$ cat src/rtl/instr_fetch.sv
// Instruction fetch stage: issues one instruction-memory read at a time and
// buffers returned words, tagged with their fetch address, in a 2-entry FIFO
// that feeds decode. A flush empties the buffer and discards any in-flight
// read result.
//
// state | meaning
// ------+--------------------------------------------------
// IDLE  | no request outstanding; may issue if room in FIFO
// WAIT  | request outstanding; ack result is kept
// DROP  | request outstanding; ack result is discarded
module instr_fetch #(
  parameter int INSTR_W = 16
) (
  input  logic               i_CLK,
  input  logic               i_RESET,
  input  logic [7:0]         i_PC,
  input  logic               i_FLUSH,
  output logic [7:0]         o_MEM_ADDR,
  output logic               o_MEM_REQ,
  input  logic               i_MEM_ACK,
  input  logic [INSTR_W-1:0] i_MEM_DATA,
  output logic [INSTR_W-1:0] o_IR,
  output logic [7:0]         o_IR_PC,
  output logic               o_IR_VALID,
  input  logic               i_IR_READY
);

  typedef enum logic [1:0] {
    IDLE = 2'd0,
    WAIT = 2'd1,
    DROP = 2'd2
  } state_t;

  state_t             state;
  logic [7:0]         fifo_pc    [0:1];
  logic [INSTR_W-1:0] fifo_instr [0:1];
  logic               rd_ptr;
  logic               wr_ptr;
  logic [1:0]         count;
  logic               push;
  logic               pop;

  // Head of the FIFO is presented directly to decode.
  assign o_IR_VALID = (count != 2'd0);
  assign o_IR       = fifo_instr[rd_ptr];
  assign o_IR_PC    = fifo_pc[rd_ptr];

  // Flush wins over both push and pop; a returning word is only kept in WAIT.
  assign push = (state == WAIT) && i_MEM_ACK && !i_FLUSH;
  assign pop  = o_IR_VALID && i_IR_READY && !i_FLUSH;

  // Request FSM: issue when there is room, hold the request until acked.
  always_ff @(posedge i_CLK) begin
    if (i_RESET) begin
      state      <= IDLE;
      o_MEM_REQ  <= 1'b0;
      o_MEM_ADDR <= 8'd0;
    end else begin
      case (state)
        IDLE: begin
          // Room is judged on the pre-edge count; a same-cycle pop does
          // not enable an issue until the following cycle.
          if (!i_FLUSH && (count < 2'd2)) begin
            o_MEM_ADDR <= i_PC;
            o_MEM_REQ  <= 1'b1;
            state      <= WAIT;
          end
        end
        WAIT: begin
          if (i_MEM_ACK) begin
            o_MEM_REQ <= 1'b0;
            state     <= IDLE;
          end else if (i_FLUSH) begin
            state <= DROP;
          end
        end
        DROP: begin
          if (i_MEM_ACK) begin
            o_MEM_REQ <= 1'b0;
            state     <= IDLE;
          end
        end
        default: begin
          o_MEM_REQ <= 1'b0;
          state     <= IDLE;
        end
      endcase
    end
  end

  // Two-entry FIFO of {fetch address, instruction word}.
  always_ff @(posedge i_CLK) begin
    if (i_RESET) begin
      rd_ptr        <= 1'b0;
      wr_ptr        <= 1'b0;
      count         <= 2'd0;
      fifo_pc[0]    <= 8'd0;
      fifo_pc[1]    <= 8'd0;
      fifo_instr[0] <= '0;
      fifo_instr[1] <= '0;
    end else if (i_FLUSH) begin
      rd_ptr <= 1'b0;
      wr_ptr <= 1'b0;
      count  <= 2'd0;
    end else begin
      if (push) begin
        fifo_pc[wr_ptr]    <= o_MEM_ADDR;
        fifo_instr[wr_ptr] <= i_MEM_DATA;
        wr_ptr             <= ~wr_ptr;
      end
      if (pop) begin
        rd_ptr <= ~rd_ptr;
      end
      case ({push, pop})
        2'b10:   count <= count + 2'd1;
        2'b01:   count <= count - 2'd1;
        default: count <= count;
      endcase
    end
  end

endmodule

$ cat config.mk
export PLATFORM = asap7
export DESIGN_NAME = instr_fetch
export DESIGN_NICKNAME = d
export VERILOG_FILES = /design/src/rtl/instr_fetch.sv
export SDC_FILE = /design/constraint.sdc
export NUM_CORES = 1
export LEC_CHECK = 0
export BUFFER_PORTS_ARGS = -buffer_cell BUFx4_ASAP7_75t_R
export CAP_MARGIN = 25
export CORE_MARGIN = 1.5
export CORE_UTILIZATION = 50
export CORNER = BC
export CTS_CLUSTER_DIAMETER = 50
export CTS_CLUSTER_SIZE = 25
export DETAILED_ROUTE_END_ITERATION = 12
export PLACE_DENSITY = 0.77
export SETUP_SLACK_MARGIN = 2.0
export SKIP_LAST_GASP = 1
export SLEW_MARGIN = 20
export SYNTH_ARGS = -nofsm -noshare
export SYNTH_HDL_FRONTEND = slang
export SYNTH_SLANG_ARGS = --single-unit
$ cat constraint.sdc
# times in ps, capacitances in fF
create_clock -name i_CLK -period 180 [get_ports i_CLK]
set_clock_uncertainty 15 [all_clocks]
set_input_delay 18 -clock i_CLK [delete_from_list [all_inputs] [get_ports i_CLK]]
set_output_delay 18 -clock i_CLK [all_outputs]
set_load 0.5 [all_outputs]
==> out/metrics.yaml, run 1 <==
cts_buffer_depth: 2
drtIter0Drc: 48
tightest_slew_ps: 82.8
wl_per_cell_um: 1.60
cts_root_buf: "BUFx2"
io_pins: 63
syn_avg_cell_area_um2: 0.133
yosys.area.top_type_share_pct: 44.4
ir_worst_vdd_mv: 4.16
antenna_cells: 0
syn_inst: 315
firstDrtPassIters: 2
ys.flop_type: "DFFHQNx1"
cts.clk_slew.worst_paths_ps: 21
whs_ps: 3.16
yosysWarnings: 1
cp_slowest_cell: "DFFHQNx2"
crit_fanout: 17
yosys-top-cells-area: "DFFHQNx1 44%, OA21x2 11%, NAND2x1 7.5%"
cts_tree: "built"
clk_latency_ps: 45
rows: 33
coreArea_um2: 81.3
port_buffers: 62
status: "complete, but fails checks"
grt_pass1_vias: 3022
synth.distinct_cells: 35
fin_ws_ps: -23.8
nets: 486
grt_max_degree: 35
htree_levels: 3
ff2ff_setup_slack_ps: 6
initial_core_util_pct: 51.6
routed_via_density: 6.09
synth_nets: 344
ant_nets: 0
num_vias: 3201
crit_chain: "BUFx12f > NAND2x1 > OA21x2 > BUFx4"
die_y_um: 12.2
drc_errors: 0
final_area_um2: 56.8
area_growth_pct: 35.4
layout-drive-gt1-share_pct: 53.9
drv_cap: 0
crit_arrival_ps: 171
clock_sinks: 64
synth_top_area_cell: "DFFHQNx1"
grtUsageTotal_pct: 7.05
finalMaxSlewViolations: 0
power_density_nw_per_um2: 18500
required_ps: 147
hp-class: "input pin to register"
violations: "negative setup slack"
die-width_um: 12.2
path_class: "register to primary output"
grt_overflow: 0
slew_headroom_pct: 74.1
gp_congestion: 0.494
cts_buffers: 9
min_period_ps: 204
stdcell_count: 526
synthArstFlopShare_pct: 0
grt_pass1_wl_mm: 1.37
dp_hpwl_um: 562
finalSetupViolCount: 24
syn_area_um2: 42.0
synth.yosys.seq_area_share_pct: 44.4
place_area_um2: 49.4
die_area_um2: 148
crit_path_end_kind: "primary output"
fmax_mhz: 4910
p_total_w: 0.00105
hold_violations: 0
finalCritPeriodShare_pct: 113
setup.worst_path.start_class: "register"
grt_setup_unrepaired: "yes"
leakage_nw: 38.5
synth.ff_latch_count: 64
totalWireLength_um: 843
placedCellCount: 435
slowest_delay_ps: 55
==> cells in the mapped netlist, types with 2 or more instances <==
cell and number:
DFFHQNx1 64, INVx2 3, AND4x1 2, AND3x1 4, BUFx2 9, AOI21x1 4
INVx1 51, NAND2x1 36, NOR2x1 2, AO22x1 6, OR4x1 2, OAI22x1 8
OA21x2 46, OA211x2 9, BUFx6f 5, AO21x1 19, OR3x1 8, AO22x2 10
OAI21x1 8, BUFx3 4
==> flip-flops by register name, summed over array words and instances, names as in the netlist, named ones only <==
name	count
count	2
fifo_instr	32
fifo_pc	16
o_MEM_ADDR	8
o_MEM_REQ	1
rd_ptr	1
state	2
wr_ptr	1
==> worst paths after layout <==
check | startpoint | end | cells past startpoint
max | register | o_IR[2] | 4
min | i_IR_READY | count[1] | 4
min reg2reg | fifo_pc[0][4] | fifo_pc[0][4] | 1
max reg2reg | state[1] | o_MEM_ADDR[3] | 5
==> where the power goes <==
group,total (W),leakage [nW],internal [W],switching (W)
clock network,0.000347,1.03,0.000160,0.000187
logic,0.000145,26.9,0.0000924,0.0000528
registers,0.000561,10.6,0.000547,0.0000147
total,0.00105,38.5,0.000799,0.000254
==> cell usage in the layout (no fill, tap or decap) <==
master and instances:
OR2x2 1, AND4x2 1, AOI21x1 4, AO21x1 19
BUFx4f 1, OR3x1 8, AND3x1 4, INVx1 51
NAND2x1 35, BUFx12f 1, NAND3x1 1, MAJx2 1
BUFx3 8, NOR2x1 2, BUFx4 62, OR4x1 2
AO22x2 10, OR5x1 1, AND3x4 1, NAND2x2 2
OAI21x1 8, BUFx2 83, INVx2 3, AND4x1 2
DFFHQNx2 3, AND2x2 1, OA21x2 46, INVx3 3
OAI22x1 8, XNOR2x2 1, BUFx12 2, NOR2x2 1
INVx4 1, AND5x2 1, DFFHQNx1 61, OA211x2 9
AO22x1 6, BUFx6f 6
==> final cells by class <==
class                      count  area (um^2)
clock buffer                  12         1.24
clock inverter                 2        0.146
fill                         422         24.5
inverter                      56         2.57
multi-input combinational    175         18.7
sequential                    64         18.7
tap                           66         1.92
timing repair buffer         151         13.6
==> cells by family (layout without fill, tap and decap cells) <==
logic type | after synthesis | in the layout | synth area share, %
AO/OA/AOI/OAI | 110 | 110 | 29.1
XOR/XNOR | 1 | 1 | 0.382
adder cells (fa/ha/maj) | 1 | 1 | 0.313
buffers and inverters | 76 | 221 | 11.1
flip-flops | 64 | 64 | 44.4
AND/OR/NAND/NOR | 63 | 63 | 14.6
==> per-layer routing <==
metal | GRT usage, % | routed length [um] | vias up
M1 | - | - | 1328
M2 | 15.2 | 335 | 1687
M3 | 13.9 | 404 | 149
M4 | 2.49 | 69 | 37
M5 | 2.84 | 34 | 0
M6 | 0 | 0 | 0
M7 | 0 | 0 | -
==> worst max-delay path, delay by kind of cell (launching register included) <==
family / cells / cell delay, ps
DFF: 1 / 55
AOI/OAI and AO/OA: 1 / 17
and+or+nand+nor: 1 / 11
buffers and inverters: 2 / 38
==> timing repair <==
item | CTS | global route
pin swaps | 0 | 1
endpoints found under the hold margin | 48 | 0
hold buffers | 74 | 0
gates cloned | 0 | 1
gates resized for setup | 1 | 7
endpoints found under the setup margin | 25 | 41
setup buffers | 1 | 1
==> stage by stage <==
stage	util, %	TNS, ps	worst slack (ps)
detailed placement	60.8	0	4.32
finish	69.9	-505	-23.8
global placement	60.8	0	6.64
floorplan	-	0	1.61
CTS	69.3	-460	-20.3
global route	69.9	-696	-31.0
(Power assumes the default switching activity.)
==> run 2: changes to the inputs <==
PLACE_DENSITY = unset   (was 0.77)
PLACE_DENSITY_LB_ADDON = 0.25   (was unset)
==> run 2 against run 1 <==
Against the previous run: the flow still finishes with violations (negative setup slack); critical endpoint is now o_IR[11]; sequential share of layout area down 0.52 points; critical path depth is the same; register-to-register slack about the same; global-route usage is 0.13 points lower; clock power decreased by 6.3%; first-iteration DRC count is 17% lower; highest routed layer unchanged; non-clock buffer count up 7; power is 1.7% lower; die area unchanged.
==> out/metrics.yaml, run 2 (synthesis results as in run 1) <==
status: "complete, but fails checks"
violations: "negative setup slack"
slew_headroom_pct: 74.5  # +0.38 points
fin_util_pct: 71.0  # +1.1 points
drtIter0Drc: 40  # -17%
gp_congestion: 0.501  # +1.4%
finalCritPeriodShare_pct: 114  # +0.89 points
final_cell_mix: "85 x BUFx2, 61 x DFFHQNx1, 58 x BUFx4, 51 x INVx1, 46 x OA21x2"
hold_violations: 0  # unchanged
rows: 33  # unchanged
p_total_w: 0.00104  # -1.7%
num_vias: 3265  # +2.0%
initial_core_util_pct: 51.6  # unchanged
holdPathStages: 4  # unchanged
cts_buffer_depth: 2  # unchanged
fmax_mhz: 4870  # -0.78%
firstDrtPassIters: 3  # +1
coreArea_um2: 81.3  # unchanged
grt_pass1_vias: 3065  # +1.4%
drc_errors: 0  # unchanged
tightest_slew_ps: 81.6  # -1.22 ps
grt_overflow: 0  # unchanged
grt_setup_unrepaired: "yes"
ir_worst_vdd_mv: 5.01  # +20%
crit_fanout: 10  # -7
cts_tree: "built"
n_fill_cell: 398  # -5.7%
clk_latency_ps: 45  # about the same
stdcell_count: 535  # +1.7%
placedCellCount: 435  # unchanged
fin_ws_ps: -25.4  # -1.61 ps
path_class: "register to primary output"
top_register: "fifo_instr"
crit_path_end_kind: "primary output"
die_y_um: 12.2  # unchanged
min_period_ps: 205  # +1.61 ps
rr_worst_depth: 5  # unchanged
cts.clk_slew.worst_paths_ps: 24  # +3 ps
drv_cap: 0  # unchanged
wl_per_cell_um: 1.58  # -1.4%
nets: 493  # +1.4%
routed_via_density: 6.10  # +0.28%
finalMaxSlewViolations: 0  # unchanged
seq_area_um2: 18.7  # unchanged
ant_nets: 0  # unchanged
totalWireLength_um: 845  # +0.24%
antenna_cells: 0  # unchanged
grtUsageTotal_pct: 6.93  # -0.13 points
hp-class: "input pin to register"
leakage_nw: 39.6  # +2.9%
multi_input_area_um2: 18.9  # +1.2%
die-width_um: 12.2  # unchanged
largest_reg_flops: 32  # unchanged
die_area_um2: 148  # unchanged
layout-drive-gt1-share_pct: 55.7  # +1.7 points
dp_hpwl_um: 533  # -5.1%
required_ps: 147  # about the same
grt_pass1_wl_mm: 1.36  # -0.66%
area_growth_pct: 37.6
port_buffers: 62  # unchanged
io_pins: 63  # unchanged
finalSetupViolCount: 24  # unchanged
final_area_um2: 57.8  # +1.6%
cts_root_buf: "BUFx2"
cts_buffers: 9  # unchanged
htree_levels: 3  # unchanged
place_area_um2: 49.5  # +0.12%
grt_max_degree: 41  # +17%
clock_sinks: 64  # unchanged
setup.worst_path.start_class: "register"
reg_top3: "fifo_instr (32), fifo_pc (16), o_MEM_ADDR (8)"
crit_arrival_ps: 172  # +2 ps
final_common_cell: "BUFx2"
power_density_nw_per_um2: 17900  # -3.2%
## run 2: area by class of cell
cell class / instances / area share (%)
inverters: 56 / 4.47
clock inverters: 4 / 0.555
repair buffers: 158 / 24.7
multi-input cells: 175 / 32.8
well taps: 66 / 3.33
clock buffers: 12 / 1.74
flip-flops and latches: 64 / 32.4
## run 2: routing by layer
layer  wire length [um]  global-route usage [%]  share of wire [%]  vias up
M7                    0                       0                  0        -
M6                    0                       0                  0        0
M5                   39                    2.89                4.6        0
M4                   89                    2.49                 11       38
M3                  379                    12.8                 45      179
M2                  336                    15.8                 40     1704
M1                    -                       -                  -     1344
## run 2: through the flow
stage / hold WS (ps) / setup slack [ps] / TNS [ps]
floorplan: 5.47 / 1.61 / 0
global placement: 21.5 / 7.41 / 0
detailed placement: 21.8 / 3.66 / 0
CTS: 0.358 / -23.7 / -485
global route: 1.74 / -30.9 / -706
finish: 3.32 / -25.4 / -540
## run 2: final timing paths
check,slack (ps),to,from
worst max-delay path,-25,o_IR[11],register
worst min-delay path,3,count[0],i_FLUSH
worst max register to register,7,fifo_instr[1][12],state[0]
worst min register to register,23,fifo_pc[0][5],fifo_pc[0][5]
## run 2: repair_timing
item | in CTS | in global routing
gates resized for setup | 15 | 6
gates cloned | 0 | 3
setup endpoints to repair | 25 | 41
setup buffers | 2 | 5
endpoints found under the hold margin | 48 | 1
hold buffers | 74 | 1
pin swaps | 4 | 2
## run 2: power breakdown
group	internal, W	switching (W)	total, W	leakage, nW
combinational	0.0000949	0.0000537	0.000149	28.1
sequential	0.000547	0.0000152	0.000562	10.6
clock	0.000120	0.000205	0.000325	0.881
total	0.000761	0.000274	0.00104	39.6
## run 2: worst max-delay path: stages, from the launching register on
cell      delay (ps)
DFFHQNx2          54
BUFx10            24
NAND2x1           11
OA21x2            17
BUFx4             17
==> run 3: changes to the inputs <==
CORE_UTILIZATION = 56   (was 50)
PLACE_DENSITY = 0.91   (was unset)
PLACE_DENSITY_LB_ADDON = unset   (was 0.25)
TNS_END_PERCENT = 30   (was unset)
clock period = 210 ps   (was 180 ps; I/O delays follow)
==> run 3 against run 2 <==
Against the previous run: the run now ends clean; critical path depth stayed put; core utilization is 5.3 points higher; count of clock-buffer cells in the layout is 2 higher; worst setup slack better by 26 ps; cell area is 4.4% lower; power is 16% lower; critical path type unchanged.
==> out/metrics.yaml, run 3 (synthesis results as in run 1) <==
power_density_nw_per_um2: 15800  # -12%
setup.worst_path.start_class: "register"
combPwrFrac_pct: 13.5  # -0.8 points
top_register: "fifo_instr"
io_pins: 63  # unchanged
coreArea_um2: 72.3  # -11%
totalWireLength_um: 851  # +0.71%
port_buffers: 62  # unchanged
htree_levels: 3  # unchanged
cts_buffers: 9  # unchanged
routed_via_density: 6.33  # +3.7%
ant_nets: 0  # unchanged
rows: 31  # -6.1%
wl_m4_um: 84  # -5.6%
firstDrtPassIters: 3  # unchanged
placedCellCount: 424  # -2.5%
num_vias: 3222  # -1.3%
grt_max_degree: 49  # +20%
dp_hpwl_um: 554  # +4.0%
finalCritPeriodShare_pct: 99.9
nets: 471  # -4.5%
swShare_pct: 25.4  # -1.1 points
leakage_nw: 36.8  # -7.3%
status: "finished, final reports clean"
tightest_slew_ps: 85.9  # +4.33 ps
hp-class: "input pin to register"
antenna_cells: 0  # unchanged
stdcell_count: 509  # -4.9%
p_int_w: 0.000650  # -15%
cts_buffer_depth: 2  # unchanged
fmax_mhz: 4770
cts_tree: "built"
crit_path_end_kind: "primary output"
clock_sinks: 64  # unchanged
clk_latency_ps: 45  # about the same
cts_root_buf: "BUFx2"
path_class: "register to primary output"
grt_pass1_wl_mm: 1.34  # -1.8%
finalMaxSlewViolations: 0  # unchanged
seq_power_share_pct: 55.3  # +1.0 points
switchingPower_w: 0.000221  # -19%
drv_cap: 0  # unchanged
reg_top3: "fifo_instr (32), fifo_pc (16), o_MEM_ADDR (8)"
drtIter0Drc: 74  # +85%
grt_setup_unrepaired: "yes"
grt_overflow: 0  # unchanged
largest_reg_flops: 32  # unchanged
drc_errors: 0  # unchanged
gp_congestion: 0.509  # +1.6%
wl_per_cell_um: 1.67  # +5.9%
area_growth_pct: 31.5
crit_arrival_ps: 174  # about the same
min_period_ps: 210
wl_m2_um: 311  # -7.4%
required_ps: 174  # +27 ps
maxUsedRoutingLayer: "M5"
die_y_um: 11.7  # -4.2%
clkPwrFrac_pct: 31.2  # -0.2 points
final_cell_mix: "78 x BUFx2, 63 x DFFHQNx1, 62 x BUFx4, 51 x INVx1, 46 x OA21x2"
finalSetupViolCount: 0  # -100%
initial_core_util_pct: 58.1  # +6.4 points
hold_violations: 0  # unchanged
die_area_um2: 136  # -8.1%
ir_worst_vdd_mv: 3.86  # -23%
grtUsageTotal_pct: 7.47  # +0.54 points
layout-drive-gt1-share_pct: 52.6  # -3.1 points
crit_fanout: 12  # +2
final_common_cell: "BUFx2"
cts.clk_slew.worst_paths_ps: 23  # about the same
die-width_um: 11.7  # -4.2%
grt_pass1_vias: 3040  # -0.82%
whs_ps: 1.81  # -1.51 ps
slew_headroom_pct: 73.1  # -1.4 points
wl_m3_um: 426  # +12%
[run 3: path summary, 6_finish.rpt]
| path | slack, ps | cells past startpoint | start | end |
|---|---|---|---|---|
| setup / recovery | 0.2 | 4 | register | o_IR_PC[6] |
| hold / removal | 2 | 4 | i_MEM_DATA[10] | fifo_instr[0][10] |
| setup reg to reg | 15 | 4 | state[0] | fifo_instr[1][2] |
| hold reg to reg | 23 | 1 | fifo_pc[0][7] | fifo_pc[0][7] |
[run 3: power groups by stage]
stage               registers, W  clock network, W   logic, W
CTS                     0.000481          0.000272   0.000112
floorplan               0.000498                 0  0.0000523
detailed placement      0.000500                 0  0.0000895
global route            0.000482          0.000286   0.000123
finish                  0.000481          0.000272   0.000118
global placement        0.000500                 0  0.0000884
[run 3: area by class of cell]
type,count,area [um^2]
multi-input combinational,175,18.8
sequential,64,18.7
fill,316,17.1
timing repair buffer,136,12.1
inverter,56,2.57
tap,62,1.81
clock buffer,14,1.15
clock inverter,2,0.146
[run 3: timing repair]
item / 4_1_cts / 5_1_grt
setup endpoints to repair: 3 / 21
resized for setup: 1 / 9
cloned: 0 / 2
setup buffers: 0 / 0
hold buffers: 56 / 11
endpoints found under the hold margin: 56 / 11
[run 3: per-stage QoR]
| stage | area [um^2] | TNS, ps | total power, W | worst slack [ps] | utilization (%) |
|---|---|---|---|---|---|
| 3_5_place_dp | 48.5 | 0 | 0.000589 | 19.7 | 67.1 |
| 2_1_floorplan | 42.0 | 0 | 0.000551 | 26.3 | - |
| 3_3_place_gp | 48.5 | 0 | 0.000588 | 20.9 | 67.1 |
| 5_1_grt | 55.2 | -102 | 0.000891 | -5.95 | 76.4 |
| 6_report | 55.2 | 0 | 0.000871 | 0.232 | 76.4 |
| 4_1_cts | 53.9 | 0 | 0.000866 | 2.38 | 74.6 |
[run 3: metal layers]
metal / up-vias / global-route usage, %
M4: 39 / 2.67
M5: 0 / 2.55
M1: 1300 / -
M2: 1683 / 15.5
M6: 0 / 0
M3: 200 / 15.5
M7: - / 0
[run 3: critical path, cell delays in order (launching register included)]
cell	delay, ps
DFFHQNx2	54
BUFx12	26
NAND2x1	10
OA21x2	17
BUFx4	17
